**src/rtl/micro_pkg.sv**
```systemverilog
// rtl/micro_pkg.sv - shared constants, microinstruction field map and FSM states
// Purpose: single source for the instruction/microinstruction layout used by
//          micro_sequencer and pc_unit.
// Ports:   none (package)
package micro_pkg;

  localparam int PC_W = 11;
  localparam int IW   = 22;
  localparam int MI_W = 33;

  localparam logic [IW-PC_W-1:0] JUMP_OP    = 11'b10000000000;
  localparam logic [MI_W-1:0]    MI_ILLEGAL = 33'd1;

  // Microinstruction field positions
  localparam int ALU_MSB   = 32;
  localparam int ALU_LSB   = 29;
  localparam int SH_MSB    = 28;
  localparam int SH_LSB    = 27;
  localparam int KMX       = 26;
  localparam int MR_BIT    = 25;
  localparam int MW_BIT    = 24;
  localparam int BUSB_MSB  = 23;
  localparam int BUSB_LSB  = 18;
  localparam int BUSC_MSB  = 17;
  localparam int BUSC_LSB  = 12;
  localparam int TWORD_MSB = 11;
  localparam int TWORD_LSB = 5;
  localparam int BUSA_MSB  = 4;
  localparam int BUSA_LSB  = 0;

  typedef enum logic [2:0] {
    IDLE     = 3'd0,
    FETCH    = 3'd1,
    DECODE   = 3'd2,
    EXEC     = 3'd3,
    MEM_WAIT = 3'd4,
    HALT     = 3'd5
  } state_t;

  function automatic logic is_jump(input logic [IW-1:0] instr);
    return instr[IW-1:PC_W] == JUMP_OP;
  endfunction

endpackage

```
**src/rtl/pc_unit.sv**
```systemverilog
// rtl/pc_unit.sv - program counter with load, increment and natural wrap
// Purpose: holds the fetch address; load has priority over increment.
// Ports:   clk, rst   - clock, async active-high reset
//          load, inc  - one-cycle update strobes
//          load_val   - jump target
//          pc         - current program counter
module pc_unit
  import micro_pkg::*;
(
  input  logic            clk,
  input  logic            rst,
  input  logic            load,
  input  logic            inc,
  input  logic [PC_W-1:0] load_val,
  output logic [PC_W-1:0] pc
);

  always_ff @(posedge clk or posedge rst) begin
    if (rst) begin
      pc <= '0;
    end else if (load) begin
      pc <= load_val;
    end else if (inc) begin
      // Wraps from all-ones to zero by width truncation
      pc <= pc + 1'b1;
    end
  end

endmodule

```
**src/rtl/micro_sequencer.sv**
```systemverilog
// rtl/micro_sequencer.sv - fetch/decode/execute controller for the microprogrammed datapath
// Purpose: fetches instructions, latches the ROM microinstruction into the MIR,
//          strobes execution, stalls on data memory ops, handles JUMP X and halts
//          on undecodable instructions.
// Ports:   clk, rst                         - clock, async active-high reset
//          run                              - level enable
//          imem_req/addr/ack/data           - instruction fetch handshake
//          rom_instr, rom_mi                - IR to ROM, ROM microinstruction back
//          mir, exec                        - registered microinstruction, execute strobe
//          dmem_req/we/ack                  - data memory handshake
//          pc, halted                       - program counter, sticky illegal flag
module micro_sequencer
  import micro_pkg::*;
(
  input  logic            clk,
  input  logic            rst,
  input  logic            run,
  output logic            imem_req,
  output logic [PC_W-1:0] imem_addr,
  input  logic            imem_ack,
  input  logic [IW-1:0]   imem_data,
  output logic [IW-1:0]   rom_instr,
  input  logic [MI_W-1:0] rom_mi,
  output logic [MI_W-1:0] mir,
  output logic            exec,
  output logic            dmem_req,
  output logic            dmem_we,
  input  logic            dmem_ack,
  output logic [PC_W-1:0] pc,
  output logic            halted
);

  state_t state, state_next;
  logic   pc_load, pc_inc;

  pc_unit u_pc_unit (
    .clk      (clk),
    .rst      (rst),
    .load     (pc_load),
    .inc      (pc_inc),
    .load_val (rom_instr[PC_W-1:0]),
    .pc       (pc)
  );

  assign imem_addr = pc;

  always_ff @(posedge clk or posedge rst) begin
    if (rst) begin
      state <= IDLE;
    end else begin
      state <= state_next;
    end
  end

  // Strobes are decoded from state only, so an async reset clears them at once.
  always_comb begin
    state_next = state;
    imem_req   = 1'b0;
    exec       = 1'b0;
    dmem_req   = 1'b0;
    dmem_we    = 1'b0;
    pc_load    = 1'b0;
    pc_inc     = 1'b0;
    case (state)
      IDLE: begin
        if (run) state_next = FETCH;
      end
      FETCH: begin
        imem_req = 1'b1;
        // Ack wins over a simultaneous run drop
        if (imem_ack) state_next = DECODE;
      end
      DECODE: begin
        state_next = (rom_mi == MI_ILLEGAL) ? HALT : EXEC;
      end
      EXEC: begin
        exec = 1'b1;
        if (is_jump(rom_instr)) pc_load = 1'b1;
        else                    pc_inc  = 1'b1;
        if (mir[MR_BIT] || mir[MW_BIT]) state_next = MEM_WAIT;
        else                            state_next = run ? FETCH : IDLE;
      end
      MEM_WAIT: begin
        dmem_req = 1'b1;
        // MR+MW together is treated as a write
        dmem_we  = mir[MW_BIT];
        if (dmem_ack) state_next = run ? FETCH : IDLE;
      end
      HALT: begin
        state_next = HALT;
      end
      default: begin
        state_next = IDLE;
      end
    endcase
  end

  always_ff @(posedge clk or posedge rst) begin
    if (rst) begin
      rom_instr <= '0;
      mir       <= '0;
      halted    <= 1'b0;
    end else begin
      if (state == FETCH && imem_ack) begin
        rom_instr <= imem_data;
      end
      if (state == DECODE) begin
        mir <= rom_mi;
        if (rom_mi == MI_ILLEGAL) halted <= 1'b1;
      end
    end
  end

endmodule

```
**config.mk**
```make
export PLATFORM = asap7
export DESIGN_NAME = micro_sequencer
export DESIGN_NICKNAME = d
export VERILOG_FILES = /design/src/rtl/micro_pkg.sv /design/src/rtl/pc_unit.sv /design/src/rtl/micro_sequencer.sv
export SDC_FILE = /design/constraint.sdc
export NUM_CORES = 1
export LEC_CHECK = 0
export BUFFER_PORTS_ARGS = -buffer_cell BUFx2_ASAP7_75t_R
export CAP_MARGIN = 0
export CORE_ASPECT_RATIO = 0.5
export CORE_MARGIN = 1
export CORE_UTILIZATION = 52
export CORNER = BC
export DETAILED_ROUTE_END_ITERATION = 12
export GPL_ROUTABILITY_DRIVEN = 0
export PLACE_DENSITY = 0.92
export SLEW_MARGIN = 20
export SYNTH_ARGS = -nofsm -noshare
export SYNTH_HDL_FRONTEND = slang
export SYNTH_SLANG_ARGS = --single-unit
```
**constraint.sdc**
```tcl
# times in ps, capacitances in fF
create_clock -name clk -period 292 [get_ports clk]
set_clock_uncertainty 5 [all_clocks]
set_input_delay 58.4 -clock clk [delete_from_list [all_inputs] [get_ports clk]]
set_output_delay 58.4 -clock clk [all_outputs]
set_load 3 [all_outputs]
```
# After elaboration in Yosys (flattened, before gate mapping)
# Index checks and enable logic that the tools add are counted.
dict set report op_classes {
  n_addsub 1
  n_eq_ne 10
  mux 17
  reduce_logical 6
}
# op count
set op_table {}
lappend op_table {{equality test 33 x 1 -> 1 bit (second input constant)} 1}
lappend op_table {{2-to-1 mux 11 bit} 2}
lappend op_table {{case mux 3 bit (6 select lines)} 1}
lappend op_table {{2-to-1 mux 3 bit} 5}
lappend op_table {{adder 11 x 1 -> 11 bit (second input constant)} 1}
lappend op_table {{equality test 11 bit (second input constant)} 1}
lappend op_table {{2-to-1 mux 1 bit} 9}
lappend op_table {{equality test 3 x 2 -> 1 bit (second input constant)} 2}
lappend op_table {{equality test 3 bit (second input constant)} 2}
lappend op_table {{!= test 2 bit (second input constant)} 3}
lappend op_table {{equality test 3 x 1 -> 1 bit (second input constant)} 1}
lappend op_table {{logical NOT 3 bit} 1}
lappend op_table {{AND reduction 3 bit} 1}
lappend op_table {{AND reduction 2 bit} 1}
lappend op_table {{nonzero test 2 bit} 1}
lappend op_table {{logical AND 1 bit} 1}
lappend op_table {{logical OR 1 bit} 1}
dict set report totals {
  register_bits 70
  inputBits 60
  output_inout_bits 82
  elab_cells 39
}

# Depth between registers and ports, before layout
# Gate-level depths: netlist of run 1.
dict set report logic_depth {
  depth_word 5
  depth_mapped 10
  ltp_nobuf 6
}

# Modules after synthesis
# A second synthesis of run 1 with hierarchy kept.
dict set report unflattened {
  cells_unflattened 383
  hier_area_um2 52.911
}
# module n_inst cells_each area_per_inst_um2 seq_area_each_um2
set modules_own_cells {}
lappend modules_own_cells {micro_sequencer 1 308 42.792 22.366}
lappend modules_own_cells {pc_unit 1 75 10.119 4.170}

# Least setup slack after synthesis of run 1
# No wires, ideal clock.
dict set report synth_path {
  path_kind {register to register}
  from {register u_pc_unit.pc[1]}
  to {register u_pc_unit.pc[10]}
  setup_ps 5.7
  arrival_time_ps 221.9
  required_ps 281.3
  setup_slack_ps 59.4
  stages_incl_launch_ff 7
  n_path_buf 1
  synth_period_minus_slack_ps 232.6
  path_cell_list {DFFASRHQNx1 -> OR4x1 -> BUFx6f -> OR4x2 -> OR4x1 -> OA211x2 -> AO221x2}
}
dict set report synth_between {
  elab_chain_len 3
}
# item line
set synth_rtl {}
lappend synth_rtl {{from (decl)} pc_unit.sv:15} ;# output logic [PC_W-1:0] pc
lappend synth_rtl {{from (signal assigned)} pc_unit.sv:22} ;# pc <= load_val;
lappend synth_rtl {{from (signal assigned)} pc_unit.sv:25} ;# pc <= pc + 1'b1;
lappend synth_rtl {{adder 11 x 1 -> 11 bit} pc_unit.sv:25}
lappend synth_rtl {{2-to-1 mux 11 bit} pc_unit.sv:23} ;# end else if (inc) begin
lappend synth_rtl {{2-to-1 mux 11 bit} pc_unit.sv:21} ;# end else if (load) begin
# No other way between the ends. The select of a mux whose other input is x is not followed.
# A chain may end at the register's enable or synchronous reset.

# Final worst setup path of run 1
dict set report layout_path {
  from {register state[2]}
  to {output exec}
}
dict set report layout_between {
  elab_chain_len 2
}
# item line
set layout_rtl {}
lappend layout_rtl {{from (decl)} micro_sequencer.sv:33} ;# state_t state, state_next;
lappend layout_rtl {{from (signal assigned)} micro_sequencer.sv:51} ;# state <= state_next;
lappend layout_rtl {{equality test 3 x 2 -> 1 bit} micro_sequencer.sv:64} ;# case (state)
lappend layout_rtl {{2-to-1 mux 1 bit} micro_sequencer.sv:64}
lappend layout_rtl {{to (decl)} micro_sequencer.sv:25} ;# output logic exec,
# No other way between the ends.

==> results of run 1 <==
[synth_stat cells (all sizes together)]
| library cell | n |
|---|---|
| INV | 75 |
| DFFASRHQN | 70 |
| OA21 | 61 |
| NAND2 | 39 |
| BUF | 36 |
| AO21 | 26 |
| AND3 | 14 |
| OR3 | 14 |
| OR4 | 11 |
| AOI211 | 8 |
| AOI21 | 8 |
| AND2 | 4 |
| AO221 | 3 |
| NOR2 | 3 |
| OAI21 | 3 |
| OR2 | 3 |
| AND4 | 2 |
| NAND3 | 2 |
| OR5 | 2 |
| AND5 | 1 |
| AO22 | 1 |
| OA211 | 1 |
| TIEHI | 1 |
[layer usage]
layer	vias up	wire [um]	part of all wire, %	GRT usage, %
M2	2118	360	32	18.8
M3	299	556	49	18.2
M6	0	3	0.26	0
M4	116	124	11	4.50
M7	-	0	0	0
M1	1559	-	-	-
M5	5	90	7.9	5.02
[layout make-up]
| class | count | area share, % |
|---|---|---|
| Clock buffer | 14 | 2.57 |
| Clock inverter | 2 | 0.215 |
| Inverter | 75 | 4.91 |
| Multi-Input combinational cell | 206 | 30.5 |
| Sequential cell | 70 | 39.0 |
| Tap cell | 52 | 2.23 |
| Tie cell | 70 | 4.51 |
| Timing Repair Buffer | 147 | 16.0 |
[per-stage QoR]
step / cells / instance area, um^2 / utilization (%)
floorplan: 457 / 56.5 / -
global placement: 620 / 66.1 / 65.8
detailed placement: 620 / 66.1 / 65.8
CTS: 636 / 68.0 / 67.6
global route: 636 / 68.0 / 67.6
finish: 636 / 68.0 / 67.6
[worst min path at each step]
stage | from | endpoint | slack [ps] | depth (start not counted)
4_1_cts | imem_data[10] | rom_instr[10] | 19 | 2
5_1_grt | rom_mi[5] | mir[5] | 17 | 2
2_1_floorplan | halted | halted | 31 | 1
6_report | imem_data[18] | rom_instr[18] | 19 | 2
3_5_place_dp | halted | halted | 34 | 1
3_3_place_gp | halted | halted | 32 | 1
[logic make-up (layout without fill, tap and decap cells)]
logic type      Yosys count  in the layout  share of synthesized area, %
other cells               1             70                        0.0819
buf+inv                 111            238                          11.5
flops                    70             70                          49.7
compound gates          111            111                          22.2
simple gates             95             95                          16.6
[registers in the layout, indices dropped and copies added, names as in the netlist]
name          flops
u_pc_unit.pc     11
mir              33
state             3
rom_instr        22
halted            1
[power breakdown]
group | internal, uW | switching, uW
combinational | 489 | 515
sequential | 588 | 125
clock | 150 | 125
total | 1230 | 764
==> results.txt, run 1 <==
- In this run the register-to-register setup slack is 34 ps.
- Kind of start point of the critical path: flop
- Detailed placement ended at an HPWL of 893 um.
- Post-detailed-routing wire length: 1140 um
- From left edge to right edge, the die measures 16.3 um.
- Router iterations before antenna repair: 4
- Final routed wire length divided by cell count: 1.78 um
- In this run, post-CTS hold repair placed 0 buffers.
* Number of distinct library cells after synthesis: 31
* Worst setup startpoint: state[2]
* Cell Area, Synth: 53.4 um^2
- Gate family responsible for the most delay along the worst path: flip-flops
* Cell chain of the critical path: INVx3 > OR3x1 > INVx2 > BUFx2
- The tree is rooted in a BUFx4.
- Across all hold checks on the routed design, the worst slack comes to 19.3 ps.
- For the final routed database, the setup TNS stands at 0 ps.
- Clock Pin Slew Worst Setup and Hold Paths: 17 ps
* Number of placed I/O pins: 142
* Post-route DRC violation count: 0
- The floorplan has 26 rows.
* Maximum single-stage delay on the critical path: 64 ps
- PortBufs: 141
- The via count of the first global-routing pass came to 3,980.
- Entering global routing, the biggest net connects 44 pins.
* Per-cell via count in the routed design: 6.44
- The die covers 150 um^2.
* Final Hold Violating Endpoints: 0
- Post-synth top area share: 49.7%
- For this run the aggregate overflow at the end of global routing stands at 0.
* Ratio of final minimum period to clock period: 89.3%
* Area occupied by multi-input gates: 20.7 um^2
- The clock period could shrink to 261 ps.
* Critical Path Sink: exec
* Reported max-cap violation count: 0
* Most common cell after layout, fill and taps aside: BUFx2
- Post-CTS Setup Bufs: 0
- The run finished with clean final reports.
- The tightest min-delay check is of the input pin to flop type.
- Peak supply drop: 6.01 mV
- Total of flip-flops plus latches after synthesis: 70
- Summing all flip-flop and latch instances after layout gives 26.5 um^2.
- The critical path is of the flop to output port type.
- RSZ-0062 raised after global routing: false
- STA puts the critical path data required time at 229 ps.
- In this run the worst path has a maximum fanout of 13.
- The first global-routing pass estimated 1830 um of wire.
* Highest-count cells in the layout ignoring fill and taps: 142 x BUFx2, 72 x INVx1, 70 x DFFASRHQNx1, 70 x TIEHIx1, 61 x OA21x2
* Stages on the worst setup path: 4
* Power density normalized to cell area: 29,300 mW/mm^2
- Before CTS, the worst setup slack after placement is 40.0 ps.
* Relative area change from synthesis to final layout: 27.2%
- Once routing completed, OpenROAD measured the worst setup slack at 31.3 ps.
- Final antenna diode count: 0
- Synth Area per Inst: 0.138 um^2
- Net total in the final layout: 639
- Transition time at the pin with the least slew margin: 111 ps
- Reg2Reg Capture Point: u_pc_unit.pc[10]
- Post-route total power: 1990 uW
- Starting DRC count in detailed routing: 169
* CTS Buffer Depth: 2
- Crit path max-delay cell type: DFFASRHQNx1
- The routed layout has 4,097 vias.
- Post-CTS repair changed the size of 0 cells.
* Dominant cell type by area after synthesis: DFFASRHQNx1
- Setup violations remaining at the end of the flow were counted as 0.
- Slew HR: 65.2%
- Floorplan Core Area: 100 um^2
* Fillers: 536
- Top area cells in the synthesized netlist: DFFASRHQNx1 50%, OA21x2 12%, NAND2x1 6.4%, INVx1 6.0%, BUFx2 4.4%
* Global-route total usage across every layer: 9.45%
- The die is 9.17 um tall.
- Share of synthesized area occupied by flip-flops and latches: 49.7%
* Startpoint of the lowest-slack register-to-register path: state[2]
- Remaining antenna violation count: 0
- TritonCTS built the clock tree.
* Fmax: 3840 MHz
* Total number of yosys warnings: 1
- The total count of max-transition violations in the final report was 0.
* Number of buffers and inverters on the critical path: 3
- Counting the buffers created by CTS gives 9.
- Number of sinks driven by the clock tree: 70
* Number of instances in the synthesized netlist: 388
* Reg2Reg Depth: 6
- STA classifies the critical path endpoint as an output port.
* Fraction of layout cells with a size suffix above 1: 41.6%
* H-Tree Level Count: 3
- Initial core utilization: 53.2%
* Critical Path AT: 197 ps
* Later-pin clock latency in the skew report: 47 ps
* Cell leakage power: 0.0329 uW
Note: power is estimated with default switching activity, not from simulation.
==> run 2: changes to the inputs <==
--- a/config.mk
+++ b/config.mk
@@ -14,7 +14,10 @@
 export DETAILED_ROUTE_END_ITERATION = 12
 export GPL_ROUTABILITY_DRIVEN = 0
 export PLACE_DENSITY = 0.92
+export REMOVE_ABC_BUFFERS = 1
+export SKIP_CTS_REPAIR_TIMING = 1
 export SLEW_MARGIN = 20
 export SYNTH_ARGS = -nofsm -noshare
 export SYNTH_HDL_FRONTEND = slang
 export SYNTH_SLANG_ARGS = --single-unit
+export TNS_END_PERCENT = 100
==> run 2 against run 1 <==
Clock power down 13%. Critical endpoint is now imem_req. Setup slack worse by 4.6 ps. Non-clock buffer count up 1. Flip-flop and latch count unchanged.
==> results.txt, run 2 (synthesized netlist as in run 1, its figures left out) <==
- The clock latency at the later pin of the worst-skew pair came to 47 ps (about the same).
- RSZ-0062 raised after global routing: false
- Fraction of power consumed by combinational cells: 51.4% (+1.0 points)
- The flip-flop and latch area is 26.5 um^2 (unchanged).
- The area enclosed by the die boundary is 150 um^2 (unchanged).
* CTS Buffer Depth: 2 (unchanged)
- Global-route total usage across every layer: 9.31% (-0.14 points)
- The flow ran to the end, and the final reports show no timing, DRC or antenna violations.
- The leakage power summed over all cells came to 0.0328 uW (-0.28%).
* Fillers: 525 (-2.1%)
* Reported max-cap violation count: 0 (unchanged)
* Maximum single-stage delay on the critical path: 57 ps (-7 ps)
* Register share of total power: 36.4% (+0.6 points)
- The sum of net half-perimeters after detailed placement is 875 um (-2.0%).
- Number of sinks driven by the clock tree: 70 (unchanged)
- Slew HR: 67.7% (+2.5 points)
- Slew Viols, Final: 0 (unchanged)
* Reg2Reg Depth: 5 (-1)
- The die boundary height is 9.17 um (unchanged).
- Final antenna diode count: 0 (unchanged)
- In this run the worst hold path is classified as input pin to flop.
* Row count: 26 (unchanged)
- The power density over the cells was 28,900 mW/mm^2 (-1.5%).
- The worst supply voltage drop on vdd came to 6.97 mV (+16%).
- More flip-flops sit in one register than any other, and that register is mir.
* Most common cell after layout, fill and taps aside: BUFx2
* Via count of the first global-routing pass: 3,927 (-1.3%)
* Ratio of final minimum period to clock period: 90.8% (+1.6 points)
- The largest fanout on the critical path is 12 (-1).
* Finished Core Util: 67.5% (-0.15 points)
* H-Tree Level Count: 3 (unchanged)
- Net switching power of the design: 772 uW (+0.94%)
* Router iterations before antenna repair: 3 (-1)
* Remaining antenna violation count: 0 (unchanged)
- Crit path kind: flop to output port
- The number of buffers added on ports was 141 (unchanged).
* Net total in the final layout: 640 (+0.16%)
* Fmax: 3770 MHz (-1.7%)
* Number of placed instances with taps included: 621 (+0.16%)
* Clock Pin Slew Worst Setup and Hold Paths: 18 ps (about the same)
* Depth of the worst hold-timing path: 2 (unchanged)
* Kind of start point of the critical path: flop
- The worst register-to-register path begins at u_pc_unit.pc[0].
* Registers with the most flip-flops: mir: 33 flops, rom_instr: 22 flops, u_pc_unit.pc: 11 flops
- The slowest stage of the critical path belongs to the cell DFFASRHQNx1.
- Switching power share of the total: 39.4% (+1.0 points)
- Global-route wire length before repair: 1810 um (-1.1%)
- The worst setup path is captured at an output port.
- The clock period minus final worst setup slack came to 265 ps (+4.56 ps).
- The power share of the clock group came to 12.3% (-1.5 points).
- The largest net degree at the start of global routing was 71 (+61%).
* Starting DRC count in detailed routing: 100 (-41%)
* Flip-flop count of the largest register, all copies and words added: 33 (unchanged)
- Relative area change from synthesis to final layout: 26.9%
- WP data required: 229 ps (about the same)
- The worst hold path terminates at rom_instr[12].
* Area occupied by multi-input gates: 20.7 um^2 (unchanged)
- TritonCTS built the clock tree.
* Fraction of layout cells with a size suffix above 1: 41.7% (+0.10 points)
* Reg2Reg Capture Point: u_pc_unit.pc[10]
- Final Hold Violating Endpoints: 0 (unchanged)
* Start point of the worst hold path: imem_data[12]
- CTS Buf Count: 9 (unchanged)
- The routed via count divided by cell count is 6.51 (+1.0%).
- The worst reg-to-reg setup slack came to 47 ps (+14 ps).
* Final routed wire length divided by cell count: 1.76 um (-1.2%)
- Initial core utilization: 53.2% (unchanged)
- The post-route DRC violation count was 0 (unchanged).
- Critical Path AT: 202 ps (+5 ps)
* Post-detailed-routing wire length: 1120 um (-1.1%)
* Transition time at the pin with the least slew margin: 103 ps (-7.93 ps)
- Vias after detailed routing: 4,146 (+1.2%)
- The filler-free cell count of the finished design came to 637 (+0.16%).
- Highest-count cells in the layout ignoring fill and taps: 143 x BUFx2, 72 x INVx1, 70 x DFFASRHQNx1, 70 x TIEHIx1, 61 x OA21x2
- The total negative setup slack came to 0 ps (unchanged).
- Total congestion overflow after global routing: 0 (unchanged)
* Root buf cell: BUFx4
* Floorplan Core Area: 100 um^2 (unchanged)
- The final setup violation count was 0 (unchanged).
- DIE WIDTH: 16.3 um (unchanged)
* Internal power summed over all cells: 1180 uW (-3.4%)
* Cell chain of the critical path: INVx1 > AND3x1 > BUFx2
* Number of placed I/O pins: 142 (unchanged)
==> run 2: cell types whose count changed in the layout (fill, tap and decap cells not counted), sizes merged <==
cell  previous run  this run
BUF            161       160
INV             77        79
==> run 2: power groups by stage <==
stage          clock [uW]  sequential (uW)  combinational [uW]
4_1_cts               242              712                1010
3_3_place_gp            0              718                 996
5_1_grt               251              722                1050
2_1_floorplan           0              706                 752
6_report              240              712                1000
3_5_place_dp            0              721                1010
==> run 2: metrics by stage <==
| stage | total power, uW | hold WS, ps | worst slack (ps) | area [um^2] |
|---|---|---|---|---|
| after floorplan | 1460 | 31.0 | -20.1 | 53.7 |
| after global placement | 1710 | 32.4 | 52.5 | 66.2 |
| after detailed placement | 1730 | 32.9 | 49.5 | 66.2 |
| after CTS | 1960 | 18.2 | 27.8 | 67.8 |
| after global routing | 2020 | 17.2 | 21.2 | 67.8 |
| final | 1960 | 19.3 | 26.8 | 67.8 |
==> run 2: final cells by class <==
type                            count  area share, %
Tap cell                           52           2.24
Clock inverter                      4          0.538
Sequential cell                    70           39.1
Clock buffer                       12           1.83
Multi-Input combinational cell    206           30.6
Tie cell                           70           4.52
Timing Repair Buffer              148           16.2
Inverter                           75           4.92
==> run 2: routing by layer <==
layer	track usage [%]	wire length (um)	share of wire, %
M7	0	0	0
M4	4.34	135	12
M2	18.4	356	32
M6	0	0	0
M3	18.3	548	49
M5	4.83	83	7.4
==> run 2: how the worst max path moves through the flow <==
stage | startpoint | endpoint
detailed placement | u_pc_unit.pc[0] | u_pc_unit.pc[10]
CTS | state[0] | imem_req
global route | state[0] | imem_req
finish | state[0] | imem_req
floorplan | state[2] | state[1]
global placement | u_pc_unit.pc[1] | u_pc_unit.pc[10]
==> run 2: worst max-delay path, delay by kind of cell, from the launching register on <==
kind,cells,cell delay [ps]
buf+inv,2,50
flops,1,57
simple gates,1,46
==> run 3: changes to the inputs <==
--- a/config.mk
+++ b/config.mk
@@ -13,7 +13,7 @@
 export CORNER = BC
 export DETAILED_ROUTE_END_ITERATION = 12
 export GPL_ROUTABILITY_DRIVEN = 0
-export PLACE_DENSITY = 0.92
+export PLACE_DENSITY = 0.84
 export REMOVE_ABC_BUFFERS = 1
 export SKIP_CTS_REPAIR_TIMING = 1
 export SLEW_MARGIN = 20
==> run 3 against run 2 <==
Clock power up 9.2%. Utilization up 0.10 points. Hold slack better by 0.80 ps. Setup slack better by 0.71 ps. Die area unchanged. Via count down 1.6%. Global-route usage up 0.25 points. Cell area up 0.15%. Flip-flop and latch count unchanged. Wire length up 2.3%. Power up 1.5%. Critical endpoint is now u_pc_unit.pc[10].
==> results.txt, run 3 (synthesized netlist as in run 1, its figures left out) <==
- The flow ran to the end, and the final reports show no timing, DRC or antenna violations.
- Final Hold Violating Endpoints: 0 (unchanged)
- The maximum clock path buffer count came to 2 (unchanged).
* DIE WIDTH: 16.3 um (unchanged)
- Cell Area, Placed: 66.2 um^2 (unchanged)
- The top cell types in the final layout, fill and taps aside, are 143 x BUFx2, 72 x INVx1, 70 x DFFASRHQNx1, 70 x TIEHIx1, 61 x OA21x2.
- The aggregate routed wire length is 1150 um (+2.3%).
- Compared with the post-synthesis result, the final layout area differs by 27.1%.
* Chip height: 9.17 um (unchanged)
* Worst reg-to-reg setup slack: 27 ps (-20 ps)
* CTS Buf Count: 9 (unchanged)
* Area occupied by multi-input gates: 20.7 um^2 (unchanged)
- The area of the placeable core is 100 um^2 (unchanged).
- Largest net degree at the start of global routing: 38 (-46%)
- Leaving out fill and tap cells, the most frequent cell in the layout is BUFx2.
* Reported max-cap violation count: 0 (unchanged)
- The largest fanout on the critical path is 18 (+6).
- Crit path kind: flop to flop
* Row count: 26 (unchanged)
* Per-cell via count in the routed design: 6.43 (-1.3%)
* Maximum single-stage delay on the critical path: 67 ps (+10 ps)
- The first-pass GRT wire length is 1840 um (+1.8%).
- The via count of the first global-routing pass was 4,003 (+1.9%).
* Max layer used: M5
- Power density normalized to cell area: 29,200 mW/mm^2 (+1.4%)
- Critical path capture point type: flop
* Number of placed I/O pins: 142 (unchanged)
- Final setup margin: 27.5 ps (+0.706 ps)
- TritonCTS built the clock tree.
- The worst supply voltage drop on vdd came to 6.92 mV (-0.72%).
- Slew Viols, Final: 0 (unchanged)
- Gate family responsible for the most delay along the worst path: simple AND/OR/NAND/NOR gates
- Final setup vio count: 0 (unchanged)
- The slew of the pin with the lowest slew margin came to 120 ps (+16.8 ps).
* Starting DRC count in detailed routing: 93 (-7.0%)
- The critical path data arrival time came to 302 ps (+100 ps).
* Fillers: 559 (+6.5%)
- Final antenna diode count: 0 (unchanged)
- Wire length the detailed router placed on M2: 367 um (+3.1%)
* Fmax: 3780 MHz (+0.27%)
* Final routed wire length divided by cell count: 1.81 um (+2.6%)
- The number of nets at the end of the flow came to 640 (unchanged).
- The global-route usage over all layers is 9.57% (+0.25 points).
* Fraction of layout cells with a size suffix above 1: 41.5% (-0.20 points)
- Design Area, Final: 67.9 um^2 (+0.15%)
* Register area: 26.5 um^2 (unchanged)
- Total congestion overflow after global routing: 0 (unchanged)
* Largest Register: mir
- The first-pass iteration count of the detailed router is 4 (+1).
- PortBufs: 141 (unchanged)
- Worst slack, placed: 36.9 ps (-12.7 ps)
- Cell leakage power: 0.0330 uW (+0.46%)
- Crit path max-delay cell type: AND3x1
* Clock Pin Slew Worst Setup and Hold Paths: 17 ps (about the same)
- The M4 wire length was 142 um (+5.2%).
* Finished Core Util: 67.6% (+0.10 points)
- The number of buffers and inverters on the critical path was 2 (unchanged).
* WP data required: 329 ps (+101 ps)
- Hpwl dp: 883 um (+0.90%)
- H-Tree Level Count: 3 (unchanged)
- Die area: 150 um^2 (unchanged)
- The clock period minus final worst setup slack came to 265 ps (-0.706 ps).
* Post-route total power: 1990 uW (+1.5%)
- CTS placed an instance of BUFx4 at the clock tree root.
- The flip-flop count of the largest register, all copies and words added is 33 (unchanged).
- Ratio of final minimum period to clock period: 90.6% (-0.24 points)
- Worst min-delay path category: input pin to flop
- Slew HR: 62.4% (-5.3 points)
* Post-route DRC violation count: 0 (unchanged)
- STA classifies the critical path startpoint as a flop.
* WL M3: 552 um (+0.73%)
- Setup repair after global routing left no endpoint under its margin.
- Registers with the most flip-flops: mir: 33 flops, rom_instr: 22 flops, u_pc_unit.pc: 11 flops
- Vias after detailed routing: 4,081 (-1.6%)
- Cell chain of the critical path: INVx3 > OR3x1 > INVx2 > AND3x1 > NOR2x1 > AO221x2
- Initial core utilization: 53.2% (unchanged)
- The clock latency at the later pin of the worst-skew pair is 46 ps (about the same).
- The count of nets left with antenna violations after detail routing is 0 (unchanged).
- Number of sinks driven by the clock tree: 70 (unchanged)
[run 3: changes by cell type in the layout (fill, tap and decap cells not counted)]
cell | before | now
INVx5 | 1 | 0
BUFx12 | 0 | 2
INVx4 | 3 | 0
[run 3: routing by layer]
layer	vias up	track usage, %
M7	-	0
M2	2121	18.9
M4	108	5.46
M6	0	0
M5	0	4.69
M1	1559	-
M3	293	18.2
[run 3: report_power, final]
part           internal, uW  leakage, uW  switching (uW)
Clock                   143      0.00138             119
Sequential              588      0.00837             125
Combinational           494       0.0232             517
Total                  1220       0.0330             761
[run 3: worst paths after layout]
path                              start          endpoint  cells past startpoint
setup reg to reg               state[2]  u_pc_unit.pc[10]                      6
hold reg to reg                  halted            halted                      1
hold / removal             imem_data[4]      rom_instr[4]                      2
min in group asynchronous           rst     rom_instr[10]                      2
setup / recovery               state[2]  u_pc_unit.pc[10]                      6
max in group asynchronous           rst            mir[7]                      3
[run 3: layout make-up]
type,instances,share of cell area (%)
flip-flops and latches,70,39.1
tie cells,70,4.51
inverters,75,4.92
well taps,52,2.23
clock buffers,14,2.51
multi-input cells,206,30.5
repair buffers,148,16.2
[run 3: worst reg2reg max path, stage delays in order, from the launching register on]
cell	delay, ps
DFFASRHQNx1	63
INVx3	14
OR3x1	27
INVx2	21
AND3x1	69
NOR2x1	33
AO221x2	29
[run 3: stage by stage]
| step | TNS (ps) | instances | hold slack, ps |
|---|---|---|---|
| 5_1_grt | 0 | 635 | 16.6 |
| 3_3_place_gp | 0 | 621 | 32.3 |
| 3_5_place_dp | 0 | 621 | 32.7 |
| 6_report | 0 | 635 | 20.1 |
| 2_1_floorplan | -266 | 421 | 31.0 |
| 4_1_cts | 0 | 635 | 19.4 |
